**src/rtl/mux_rr_arbiter.sv**
```systemverilog
// -----------------------------------------------------------------------------
// mux_rr_arbiter
//   Round-robin arbiter in front of the shared three-input operand mux. It owns
//   the mux select, captures the selected word into a registered output with a
//   valid/ready handshake toward the ALU, and caps every grant at MAX_BURST
//   captured beats so that no source can starve the others.
//
// Ports
//   clk        rising-edge clock
//   rst_n      synchronous active-low reset
//   req[2:0]   per-source request (bit0=a, bit1=b, bit2=c)
//   a, b, c    source data words (signed, passed through unmodified)
//   ready      downstream accepts s this cycle
//   ctrl[1:0]  registered mux select: 00=a, 01=b, 10=c, 11=idle
//   gnt[2:0]   registered one-hot grant, 000 when idle
//   take[2:0]  one-cycle pulse on the source whose word was captured into s
//   s          registered selected data
//   out_valid  s holds an unconsumed word
// -----------------------------------------------------------------------------
module mux_rr_arbiter #(
  parameter int unsigned WIDTH     = 8,
  parameter int unsigned MAX_BURST = 4
) (
  input  logic             clk,
  input  logic             rst_n,
  input  logic [2:0]       req,
  input  logic [WIDTH-1:0] a,
  input  logic [WIDTH-1:0] b,
  input  logic [WIDTH-1:0] c,
  input  logic             ready,
  output logic [1:0]       ctrl,
  output logic [2:0]       gnt,
  output logic [2:0]       take,
  output logic [WIDTH-1:0] s,
  output logic             out_valid
);

  // Beat counter wide enough for the largest legal burst (15).
  localparam int unsigned CNT_W = 4;

  localparam logic [1:0] CTRL_IDLE = 2'b11;

  typedef enum logic {
    IDLE = 1'b0,
    BUSY = 1'b1
  } state_e;

  state_e           state_q, state_d;
  logic [1:0]       ctrl_q, ctrl_d;
  logic [2:0]       gnt_q, gnt_d;
  logic [2:0]       take_q, take_d;
  logic [WIDTH-1:0] s_q, s_d;
  logic             out_valid_q, out_valid_d;
  logic [CNT_W-1:0] beat_q, beat_d;
  logic [1:0]       last_q, last_d;

  logic             owner_req;
  logic             capture;
  logic [CNT_W-1:0] beat_nxt;
  logic [WIDTH-1:0] sel_data;
  logic [1:0]       winner;

  // Rotating priority: last+1 first, the last-granted source goes last.
  function automatic logic [1:0] rr_pick(input logic [2:0] r, input logic [1:0] last);
    logic [1:0] pick;
    case (last)
      2'd0:    pick = r[1] ? 2'd1 : (r[2] ? 2'd2 : 2'd0);
      2'd1:    pick = r[2] ? 2'd2 : (r[0] ? 2'd0 : 2'd1);
      default: pick = r[0] ? 2'd0 : (r[1] ? 2'd1 : 2'd2);
    endcase
    return pick;
  endfunction

  // Operand mux; the idle code never selects a source.
  always_comb begin
    sel_data = s_q;
    case (ctrl_q)
      2'b00:   sel_data = a;
      2'b01:   sel_data = b;
      2'b10:   sel_data = c;
      default: sel_data = s_q;
    endcase
  end

  // The grant vector is one-hot on the owner, so masking req with it gives
  // the owner's request without indexing by the pointer.
  always_comb begin
    owner_req = |(req & gnt_q);
    capture   = (state_q == BUSY) && owner_req && (!out_valid_q || ready) &&
                (beat_q < CNT_W'(MAX_BURST));
    beat_nxt  = beat_q + CNT_W'(capture);
    winner    = rr_pick(req, last_q);
  end

  // Next-state and output logic.
  always_comb begin
    state_d     = state_q;
    ctrl_d      = ctrl_q;
    gnt_d       = gnt_q;
    take_d      = 3'b000;
    s_d         = s_q;
    out_valid_d = out_valid_q;
    beat_d      = beat_q;
    last_d      = last_q;

    // A pending word drains whenever the ALU accepts it and nothing replaces it.
    if (capture) begin
      s_d         = sel_data;
      out_valid_d = 1'b1;
      take_d      = gnt_q;
      beat_d      = beat_nxt;
    end else if (ready && out_valid_q) begin
      out_valid_d = 1'b0;
    end

    case (state_q)
      IDLE: begin
        ctrl_d = CTRL_IDLE;
        gnt_d  = 3'b000;
        if (req != 3'b000) begin
          state_d = BUSY;
          ctrl_d  = winner;
          gnt_d   = 3'(3'b001 << winner);
          beat_d  = '0;
          last_d  = winner;
        end
      end
      BUSY: begin
        // Release on a dropped request or once the burst budget is spent.
        if (!owner_req || (beat_nxt == CNT_W'(MAX_BURST))) begin
          state_d = IDLE;
          ctrl_d  = CTRL_IDLE;
          gnt_d   = 3'b000;
        end
      end
      default: begin
        state_d = IDLE;
        ctrl_d  = CTRL_IDLE;
        gnt_d   = 3'b000;
      end
    endcase
  end

  // State and output registers with synchronous reset.
  always_ff @(posedge clk) begin
    if (!rst_n) begin
      state_q     <= IDLE;
      ctrl_q      <= CTRL_IDLE;
      gnt_q       <= 3'b000;
      take_q      <= 3'b000;
      s_q         <= '0;
      out_valid_q <= 1'b0;
      beat_q      <= '0;
      last_q      <= 2'd2;
    end else begin
      state_q     <= state_d;
      ctrl_q      <= ctrl_d;
      gnt_q       <= gnt_d;
      take_q      <= take_d;
      s_q         <= s_d;
      out_valid_q <= out_valid_d;
      beat_q      <= beat_d;
      last_q      <= last_d;
    end
  end

  assign ctrl      = ctrl_q;
  assign gnt       = gnt_q;
  assign take      = take_q;
  assign s         = s_q;
  assign out_valid = out_valid_q;

endmodule

```
**config.mk**
```make
export PLATFORM = asap7
export DESIGN_NAME = mux_rr_arbiter
export DESIGN_NICKNAME = d
export VERILOG_FILES = /design/src/rtl/mux_rr_arbiter.sv
export SDC_FILE = /design/constraint.sdc
export NUM_CORES = 1
export LEC_CHECK = 0
export ABC_AREA = 1
export CAP_MARGIN = 5
export CORE_MARGIN = 1.2
export CORE_UTILIZATION = 44
export CORNER = WC
export CTS_CLUSTER_DIAMETER = 15
export CTS_CLUSTER_SIZE = 10
export DETAILED_ROUTE_END_ITERATION = 8
export DONT_BUFFER_PORTS = 1
export SLEW_MARGIN = 10
export SYNTH_ARGS = -nofsm -noshare
export SYNTH_HDL_FRONTEND = slang
export SYNTH_SLANG_ARGS = --single-unit
```
**constraint.sdc**
```tcl
# times in ps, capacitances in fF
create_clock -name clk -period 560 [get_ports clk]
set_clock_uncertainty 20 [all_clocks]
set_input_delay 56 -clock clk [delete_from_list [all_inputs] [get_ports clk]]
set_output_delay 56 -clock clk [all_outputs]
set_load 2 [all_outputs]
```
# Word level (Yosys, flattened, before mapping)
# Index checks and enable logic that the tools add are counted.
# totals
regBits,24
output_inout_bits,17
wordCells,57
# classes
n_addsub,1
order_cmp,1
eq_ne,5
shift,1
n_mux,22
bitwise_logic,2
reduce_logical,17
# ops
operator,n
one-hot mux 8 bit (3 select lines),1
2-to-1 mux 2 bit,7
2-to-1 mux 4 bit,3
one-hot mux 2 bit (2 select lines),2
2-to-1 mux 3 bit,2
one-hot mux 3 bit (2 select lines),1
AND reduction 2 bit,3
nonzero test 3 bit,2
2-to-1 mux 1 bit,5
adder 4 x 1 -> 4 bit,1
== test 2 x 1 -> 1 bit (second input constant),2
== test 4 x 3 -> 1 bit (second input constant),1
logical AND 1 bit,4
zero test 2 bit,2
< comparator 4 x 3 -> 1 bit (second input constant),1
bitwise AND 3 bit,1
OR reduction 3 bit,1
<< shifter 1 x 2 -> 3 bit (first input constant),1
== test 2 bit (second input constant),1
zero test 1 bit,2
logical OR 1 bit,2
inequality test 2 x 1 -> 1 bit (second input constant),1
one-hot mux 1 bit (2 select lines),1
nonzero test 2 bit,1
NOT 1 bit,1

# Logic depth before layout (Yosys ltp)
# Gate-level depths: netlist of the first run.
# logic_depth
word_depth,10
mapped_depth,10

# Worst setup path before layout of the first run
# OpenSTA, ideal clock, no wires.
# synth_timing
path_type,reg-to-reg
start,register gnt_q[2] (netlist: gnt[2])
end,register gnt_q[1] (netlist: gnt[1])
setup_time_ps,30.0
t_arrival_ps,377.0
path_slack_ps,132.9
path_stages_with_launch,10
synth_period_minus_slack_ps,427.1
cell_sequence,DFFHQNx1 INVx5 AOI22x1 AOI21x1 NAND3x2 XOR2x1 INVx2 AOI21x1 NOR2x1 NOR2x2
# synth_between
elab_chain_cells,9
# synth_lines
item,line_no,source
start: declaration,50,"logic [2:0] gnt_q, gnt_d;"
start signal: assignment,158,gnt_q <= gnt_d;
bitwise AND 3 bit (*),88,owner_req = |(req & gnt_q);
OR reduction 3 bit (*),88,
logical AND 1 bit (3 in series),89,capture = (state_q == BUSY) && owner_req && (!out_valid_q || ready) &&
adder 4 x 1 -> 4 bit,91,beat_nxt = beat_q + CNT_W'(capture);
== test 4 x 3 -> 1 bit,130,if (!owner_req || (beat_nxt == CNT_W'(MAX_BURST))) begin
logical OR 1 bit (*),130,
inequality test 2 x 1 -> 1 bit (no line) (*),-,
# Mark *: on every way between the ends. The rest lies on a longest branch, timed or not.
# A chain may end at the register's enable or synchronous reset.

# Final worst setup path of the first run
# Ends and elaborated chain as after synthesis.

==> flow_summary.toml, run 1 <==
[place]
gp_congestion = 0.5083
dp_cells = 195
dpl.hpwl_um = 306.7
portBuffers = 0
dp_slack_ps = 107.1

[setup_path]
slowest_delay_ps = 115
cp_slowest_cell = "DFFHQNx1"
rr_startpoint = "gnt[2]"
cp-start-kind = "flop"
cp_num_buf_inv = 2
path_cells = "INVx5 -> AOI22x1 -> AOI21x1 -> NAND3x2 -> XOR2x1 -> INVx2 -> AOI21x1 -> NOR2x1 -> NOR2x2"
cp.required_ps = 592
worstRegToRegCells = 9
worst_path_most_repeated_cell = "AOI21x1"
path_max_fanout = 5
critPathKind = "flop to flop"
crit_family = "flip-flops"
r2r_setup_slack_ps = 97
crit_arrival_ps = 494
r2r-end = "gnt[1]"
critPathCaptureType = "flop"

[outcome]
outcome = "complete, no violations"

[hold_path]
min_path_cells = 4
hold_class = "input port to flop"
min-delay-start = "req[2]"
whs_endpoint = "gnt[2]"

[timing]
worst_slew_pin_slew_ps = 153.9
fin_crit_ps = 462.7
slew-limit-headroom = 0.5190
setup_ws_ps = 97.32
hold_viol = 0
fin_setup_tns_ps = 0
setup_viol = 0
fmax_mhz = 2161
holdWs_ps = 4.802
maxSlewViolCount = 0
rsz0062_at_grt = "false"
finalCritPeriodShare = 0.8262

[cts]
clock_path_buffers = 2
path_clk_slew_ps = 63
ctsResizeCount = 0
insertion_delay_ps = 72
cts_made_buffers = 3
cts_root_buffer = "BUFx2"
htree_levels = 1
cts_tree = "done"
clock_sink_count = 24

[pwr]
irDropWorstVdd_uv = 1430
power_density_nw_per_um2 = 4200
leakage_nw = 233.7

[final_layout]
nFillCells = 229
most-common-layout-cells = "INVx1, DFFHQNx1, OA21x2"
utilization = 0.5102
multi_input_area_sq_um = 10.19
antenna_cells = 0
fin_cells = 202
finalNetCount = 187
seq_area_sq_um = 6.998
layout_commonest_cell = "INVx1"
drive_above_1_share = 0.3013
synthToLayoutAreaGrowth_pct = 7.574

[yosys]
ys_types = 26
syn_nets = 185
yosysWarningCount = 1
synth-seq-cells = 24
synth.avg_cell_area_sq_um = 0.1242
synth_cells = 155
ys.flop_type = "DFFHQNx1"
yosysSeqAreaShare = 0.3636
synth-async-reset-ratio = 0
netlist_area_sq_um = 19.25

[die]
row_count = 23
start_util = 0.4743
die_h_um = 9.013
die_w_um = 9.013
core_region_area_sq_um = 40.58
die-area_sq_um = 81.23
io_pins = 47

[flow_run]
cap_violations = 0

[detailed_routing]
m2Wirelength_um = 130
m3_wirelength_um = 155
ant_nets = 0
finalWirelength_um = 370
vias = 1287
wl_m4_um = 36
drc = 0
wl_per_cell_um = 1.832
dr.pass1.iters = 2
avgViaCountPerCell = 6.371
drtIter0Drc = 30

[global_routing]
grt-ovfl-total = 0
grt_max_degree = 23
grt_pass1_wl_um = 565
grt_use_total = 0.05571
first_global_vias = 1234
power breakdown:
part	switching (mW)	total [mW]	internal, mW
sequential	0.00207	0.0452	0.0431
combinational	0.0129	0.0230	0.00997
clock	0.0118	0.0187	0.00686
layer usage:
layer	global-route usage	part of all wire
M7	0	0
M5	0.03558	0.13
M4	0.02019	0.097
M3	0.09869	0.42
M2	0.1213	0.35
M6	0	0
metrics by stage:
step           cell area, sq um  total power, mW
2_1_floorplan             19.25          0.06840
4_1_cts                   20.70          0.08760
6_report                  20.70          0.08696
3_3_place_gp              20.15          0.06917
5_1_grt                   20.70          0.09000
3_5_place_dp              20.15          0.06933
worst min-delay path, cell delays in order:
cell and delay (ps):
AOI22x1 15, NOR2x1 19, NOR2x1 22, NOR2x2 17
cell type report:
class	instances	share of cell area
clock buffer	4	0.01620
multi-input combinational	92	0.4923
tap	46	0.06479
inverter	33	0.07817
timing repair buffer	3	0.01056
sequential	24	0.3380
state kept, by name (all words and copies together) (netlist names):
register   count
last_q         2
ctrl           2
take           3
beat_q         4
state_q        1
out_valid      1
s              8
gnt            3
synth_stat cells (4+ instances only):
cell | n | area, sq um
AND3x1 | 14 | 1.225
AO221x1 | 8 | 1.166
AOI21x1 | 5 | 0.5832
BUFx2 | 6 | 0.4374
DFFHQNx1 | 24 | 6.998
INVx1 | 28 | 1.225
NAND2x1 | 6 | 0.5249
NOR2x1 | 7 | 0.6124
NOR2x2 | 4 | 0.5832
OA21x2 | 20 | 2.041
OAI21x1 | 7 | 0.8165
logic make-up after synthesis:
logic type	count (synthesis)	share of synthesized area
compound gates	48	0.2879
simple gates	42	0.2242
buf+inv	39	0.1068
flops	24	0.3636
xor+xnor	2	0.01742
how the worst max path moves through the flow:
| stage | startpoint | end | depth (start not counted) |
|---|---|---|---|
| after CTS | gnt[2] | gnt[1] | 9 |
| after floorplan | gnt[2] | gnt[1] | 9 |
| after detailed placement | gnt[2] | gnt[1] | 9 |
| after global routing | gnt[2] | ctrl[1] | 9 |
| after global placement | gnt[2] | gnt[1] | 9 |
| final | gnt[2] | gnt[1] | 9 |
timing repair:
item,4_1_cts,5_1_grt
setup buffers,0,0
hold buffers,3,0
hold endpoints to repair,24,0
Power figures use the tool's default switching activity.
==> run 2: changes to the inputs <==
Clock period 560 ps to 390 ps, I/O delays scaled along.
==> run 2 against run 1 <==
The flow now finishes with violations (negative setup slack). Maximum frequency grew 7.7%. Register-to-register slack lost 140 ps. Global-route usage grew 0.065 points. Critical path depth is the same. First-iteration DRC count grew 17%. Design area grew 13%.
==> flow_summary.toml, run 2 (synthesized netlist as in run 1, its figures left out) <==
[hold_path]
hold_class = "input port to flop"
min_path_cells = 3
whs_endpoint = "s[5]"
min-delay-start = "b[5]"

[timing]
setup_viol = 14
fin_setup_tns_ps = -358.1
holdWs_ps = 5.702
setup_ws_ps = -39.67
hold_viol = 0
worst_slew_pin_slew_ps = 131.6
fmax_mhz = 2327
finalCritPeriodShare = 1.102
fin_crit_ps = 429.7
slew-limit-headroom = 0.5887
maxSlewViolCount = 0
rsz0062_at_grt = "true"

[detailed_routing]
finalWirelength_um = 396
m3_wirelength_um = 172
drtIter0Drc = 35
drc = 0
ant_nets = 0
avgViaCountPerCell = 6.135
dr.pass1.iters = 2
vias = 1454
top_layer_used = "M5"
wl_per_cell_um = 1.671
m2Wirelength_um = 139
wl_m4_um = 34

[setup_path]
crit_arrival_ps = 463
rr_startpoint = "gnt[2]"
worstRegToRegCells = 9
cp_slowest_cell = "DFFHQNx1"
r2r-end = "gnt[1]"
cp.required_ps = 423
path_max_fanout = 5
path_cells = "INVx5 -> AOI22x1 -> AOI21x1 -> NAND3x2 -> XOR2x1 -> INVx2 -> AOI21x1 -> NOR2x1 -> NOR2x2"
critPathKind = "flop to flop"
r2r_setup_slack_ps = -40
critPathCaptureType = "flop"
cp-start-kind = "flop"
worst_path_most_repeated_cell = "AOI21x1"
slowest_delay_ps = 112

[final_layout]
layout_commonest_cell = "BUFx2"
nFillCells = 219
fin_cells = 237
drive_above_1_share = 0.4503
antenna_cells = 0
most-common-layout-cells = "BUFx2, INVx1, DFFHQNx1"
synthToLayoutAreaGrowth_pct = 22.04
finalNetCount = 222
largest_register_ffs = 8

[cts]
cts_tree = "done"
cts_made_buffers = 3
clock_sink_count = 24
insertion_delay_ps = 73
clock_path_buffers = 2
htree_levels = 1
cts_root_buffer = "BUFx2"
path_clk_slew_ps = 65

[die]
die_w_um = 9.013
io_pins = 47
row_count = 23
die-area_sq_um = 81.23
start_util = 0.4743
die_h_um = 9.013
core_region_area_sq_um = 40.58

[place]
dpl.hpwl_um = 316.8
gp_congestion = 0.5182
portBuffers = 0
dp_cells = 215

[global_routing]
grt_use_total = 0.05635
grt_max_degree = 23
first_global_vias = 1303
grt_pass1_wl_um = 576
grt-ovfl-total = 0

[outcome]
outcome = "finished, violations left"
violations = "negative setup slack"

[pwr]
irDropWorstVdd_uv = 2129
leakage_nw = 290.4
power_density_nw_per_um2 = 5510

[flow_run]
cap_violations = 0
-- run 2: cell types whose count changed in the layout (fill, tap and decap cells not counted) --
cell | before | now
BUFx4f | 1 | 0
BUFx2 | 6 | 36
AO21x1 | 3 | 2
BUFx3 | 0 | 3
INVx3 | 0 | 3
INVx1 | 28 | 26
BUFx6f | 0 | 1
AO21x2 | 0 | 2
NAND2x1 | 6 | 5
NAND2x2 | 2 | 3
-- run 2: worst max path at each step --
stage	start	endpoint	slack, ps	depth (start not counted)
floorplan	gnt[2]	gnt[1]	-35	9
CTS	gnt[1]	gnt[2]	-40	9
global placement	gnt[2]	ctrl[1]	-28	9
detailed placement	gnt[2]	gnt[2]	-36	9
global route	gnt[1]	gnt[2]	-59	9
finish	gnt[2]	gnt[1]	-40	9
-- run 2: layout make-up --
cell class                 count  area [sq um]  share of cell area
multi-input combinational     93         10.37              0.4413
sequential                    24         6.998              0.2980
timing repair buffer          37         2.814              0.1198
inverter                      33         1.677             0.07138
tap                           46         1.341             0.05711
clock buffer                   3        0.2187            0.009311
clock inverter                 1       0.07290            0.003104
-- run 2: what timing repair did --
item,CTS,global route
pin swaps,3,9
setup buffers,1,1
cloned,0,1
hold buffers,7,8
hold endpoints to repair,24,8
gates resized for setup,3,8
setup endpoints to repair,14,18
-- run 2: per-layer routing --
| metal | up-vias | GRT usage |
|---|---|---|
| M3 | 90 | 0.1051 |
| M6 | 0 | 0 |
| M4 | 41 | 0.02174 |
| M2 | 738 | 0.1173 |
| M1 | 585 | - |
| M7 | - | 0 |
| M5 | 0 | 0.03396 |
-- run 2: stage by stage --
| step | power (mW) | util | setup slack (ps) | cell area (sq um) |
|---|---|---|---|---|
| 2_1_floorplan | 0.09820 | - | -35.14 | 19.26 |
| 3_3_place_gp | 0.1027 | 0.5329 | -28.15 | 21.62 |
| 3_5_place_dp | 0.1029 | 0.5329 | -36.01 | 21.62 |
| 4_1_cts | 0.1279 | 0.5555 | -40.31 | 22.54 |
| 5_1_grt | 0.1341 | 0.5789 | -58.51 | 23.49 |
| 6_report | 0.1294 | 0.5789 | -39.67 | 23.49 |
-- run 2: worst max-delay path: cells and delay by family, from the launching register on --
family | cells | cell delay (ps)
buf+inv | 2 | 34
compound gates | 3 | 96
xor+xnor | 1 | 52
flops | 1 | 112
simple gates | 3 | 94
-- run 2: power breakdown --
group	leakage (nW)	internal, mW	switching [mW]
combinational	222	0.0191	0.0211
sequential	64.2	0.0619	0.00231
clock	3.89	0.00718	0.0176
total	290	0.0882	0.0410
==> run 3: changes to the inputs <==
Settings changed: CORE_UTILIZATION 44 to 55, PLACE_DENSITY set to 0.76.
==> run 3 against run 2 <==
The run ends with negative hold slack, negative setup slack unresolved. Global-route usage grew 1.0 points. Count of clock-buffer cells in the layout is the same. Flip-flop and latch count is the same. Non-clock buffer count shrank 6. Sequential share of layout area grew 0.95 points. Via count shrank 4.4%. Sequential power is essentially flat. Worst setup slack gained 1.8 ps. Clock power is essentially flat. Cell count shrank 4.6%.
==> flow_summary.toml, run 3 (synthesized netlist as in run 1, its figures left out) <==
[outcome]
outcome = "finished, violations left"
violations = "negative hold slack, negative setup slack"

[place]
gp_congestion = 0.4814
dpl.hpwl_um = 304.2
portBuffers = 0
post_dp_cell_area_sq_um = 21.46
dp_slack_ps = -31.22

[setup_path]
critPathKind = "flop to flop"
critPathCaptureType = "flop"
cp-start-kind = "flop"
cp.required_ps = 423
path_max_fanout = 5
r2r_setup_slack_ps = -38
crit_arrival_ps = 461

[final_layout]
finalNetCount = 215
nFillCells = 193
most-common-layout-cells = "BUFx2, INVx1, DFFHQNx1"
synthToLayoutAreaGrowth_pct = 18.26
layout_commonest_cell = "BUFx2"
seq_area_sq_um = 6.998
largest_register_ffs = 8
utilization = 0.6883
multi_input_area_sq_um = 10.21
drive_above_1_share = 0.4185
antenna_cells = 0
finalInstanceArea_sq_um = 22.76

[timing]
worst_slew_pin_slew_ps = 100.9
rsz0062_at_grt = "true"
finalCritPeriodShare = 1.097
maxSlewViolCount = 0
setup_viol = 14
fmax_mhz = 2337
slew-limit-headroom = 0.6847
setup_ws_ps = -37.91
fin_crit_ps = 427.9
holdWs_ps = -63.37
hold_viol = 19

[cts]
cts_tree = "done"
clock_sink_count = 24
cts_made_buffers = 3
cts_root_buffer = "BUFx2"
hold_buffers = 13
clock_path_buffers = 2
insertion_delay_ps = 75
htree_levels = 1
path_clk_slew_ps = 67

[detailed_routing]
vias = 1390
avgViaCountPerCell = 6.150
finalWirelength_um = 371
wl_per_cell_um = 1.642
ant_nets = 0
drtIter0Drc = 34
dr.pass1.iters = 4
drc = 0

[die]
core_region_area_sq_um = 33.07
die_w_um = 8.315
die-area_sq_um = 69.14
row_count = 21
io_pins = 47
start_util = 0.5820
die_h_um = 8.315

[global_routing]
grt_max_degree = 23
grt_use_total = 0.06652
grt_pass1_wl_um = 590
first_global_vias = 1386
grt-ovfl-total = 0

[pwr]
irDropWorstVdd_uv = 4180
leakage_nw = 285.8
power_density_nw_per_um2 = 5569
power_uw = 126.8

[flow_run]
cap_violations = 0

[hold_path]
hold_class = "input port to flop"
==> run 3: cell types whose count changed in the layout (fill, tap and decap cells not counted), sizes merged <==
cell	change
AO21	-1
BUF	-6
==> run 3: final timing paths <==
kind          start        end  cells after the start
max          gnt[2]     gnt[1]                      9
min           rst_n  beat_q[2]                      1
max reg2reg  gnt[2]     gnt[1]                      9
min reg2reg    s[2]       s[2]                      2
==> run 3: timing repair <==
item	in CTS	in global routing
pin swaps	4	1
gates resized for setup	2	2
endpoints found under the hold margin	24	19
cloned	0	0
setup buffers	0	2
setup endpoints to repair	14	20
==> run 3: layout make-up <==
type	instances	share of cell area
Multi-Input combinational cell	92	0.4484
Sequential cell	24	0.3075
Timing Repair Buffer	31	0.1051
Inverter	33	0.07239
Tap cell	42	0.05381
Clock buffer	3	0.009609
Clock inverter	1	0.003203
==> run 3: worst max-delay path, stage by stage (launching register included) <==
cell	delay, ps
DFFHQNx1	112
BUFx2	44
OAI22x1	22
OAI21x1	22
OAI21x1	28
AOI21x1	25
AND2x2	37
AOI21x1	41
NOR2x1	38
NOR2x2	18
==> run 3: per-layer routing <==
metal,vias to the layer above,wire length [um],GRT usage
M1,570,-,-
M2,689,127,0.1317
M3,98,164,0.1310
M4,33,44,0.03446
M5,0,34,0.02949
M6,0,0,0
M7,-,0,0
==> run 3: report_power, final <==
part           total [mW]  internal (mW)  switching [mW]
sequential         0.0645         0.0619         0.00253
clock              0.0248        0.00718          0.0176
combinational      0.0374         0.0181          0.0191
total               0.127         0.0872          0.0392
==> run 3: metrics by stage <==
step,TNS (ps),hold slack [ps],cells
2_1_floorplan,-192.3,43.26,155
3_3_place_gp,-214.5,24.63,209
3_5_place_dp,-312.6,25.31,209
4_1_cts,-385.9,-66.85,226
5_1_grt,-631.0,-69.02,226
6_report,-349.9,-63.37,226
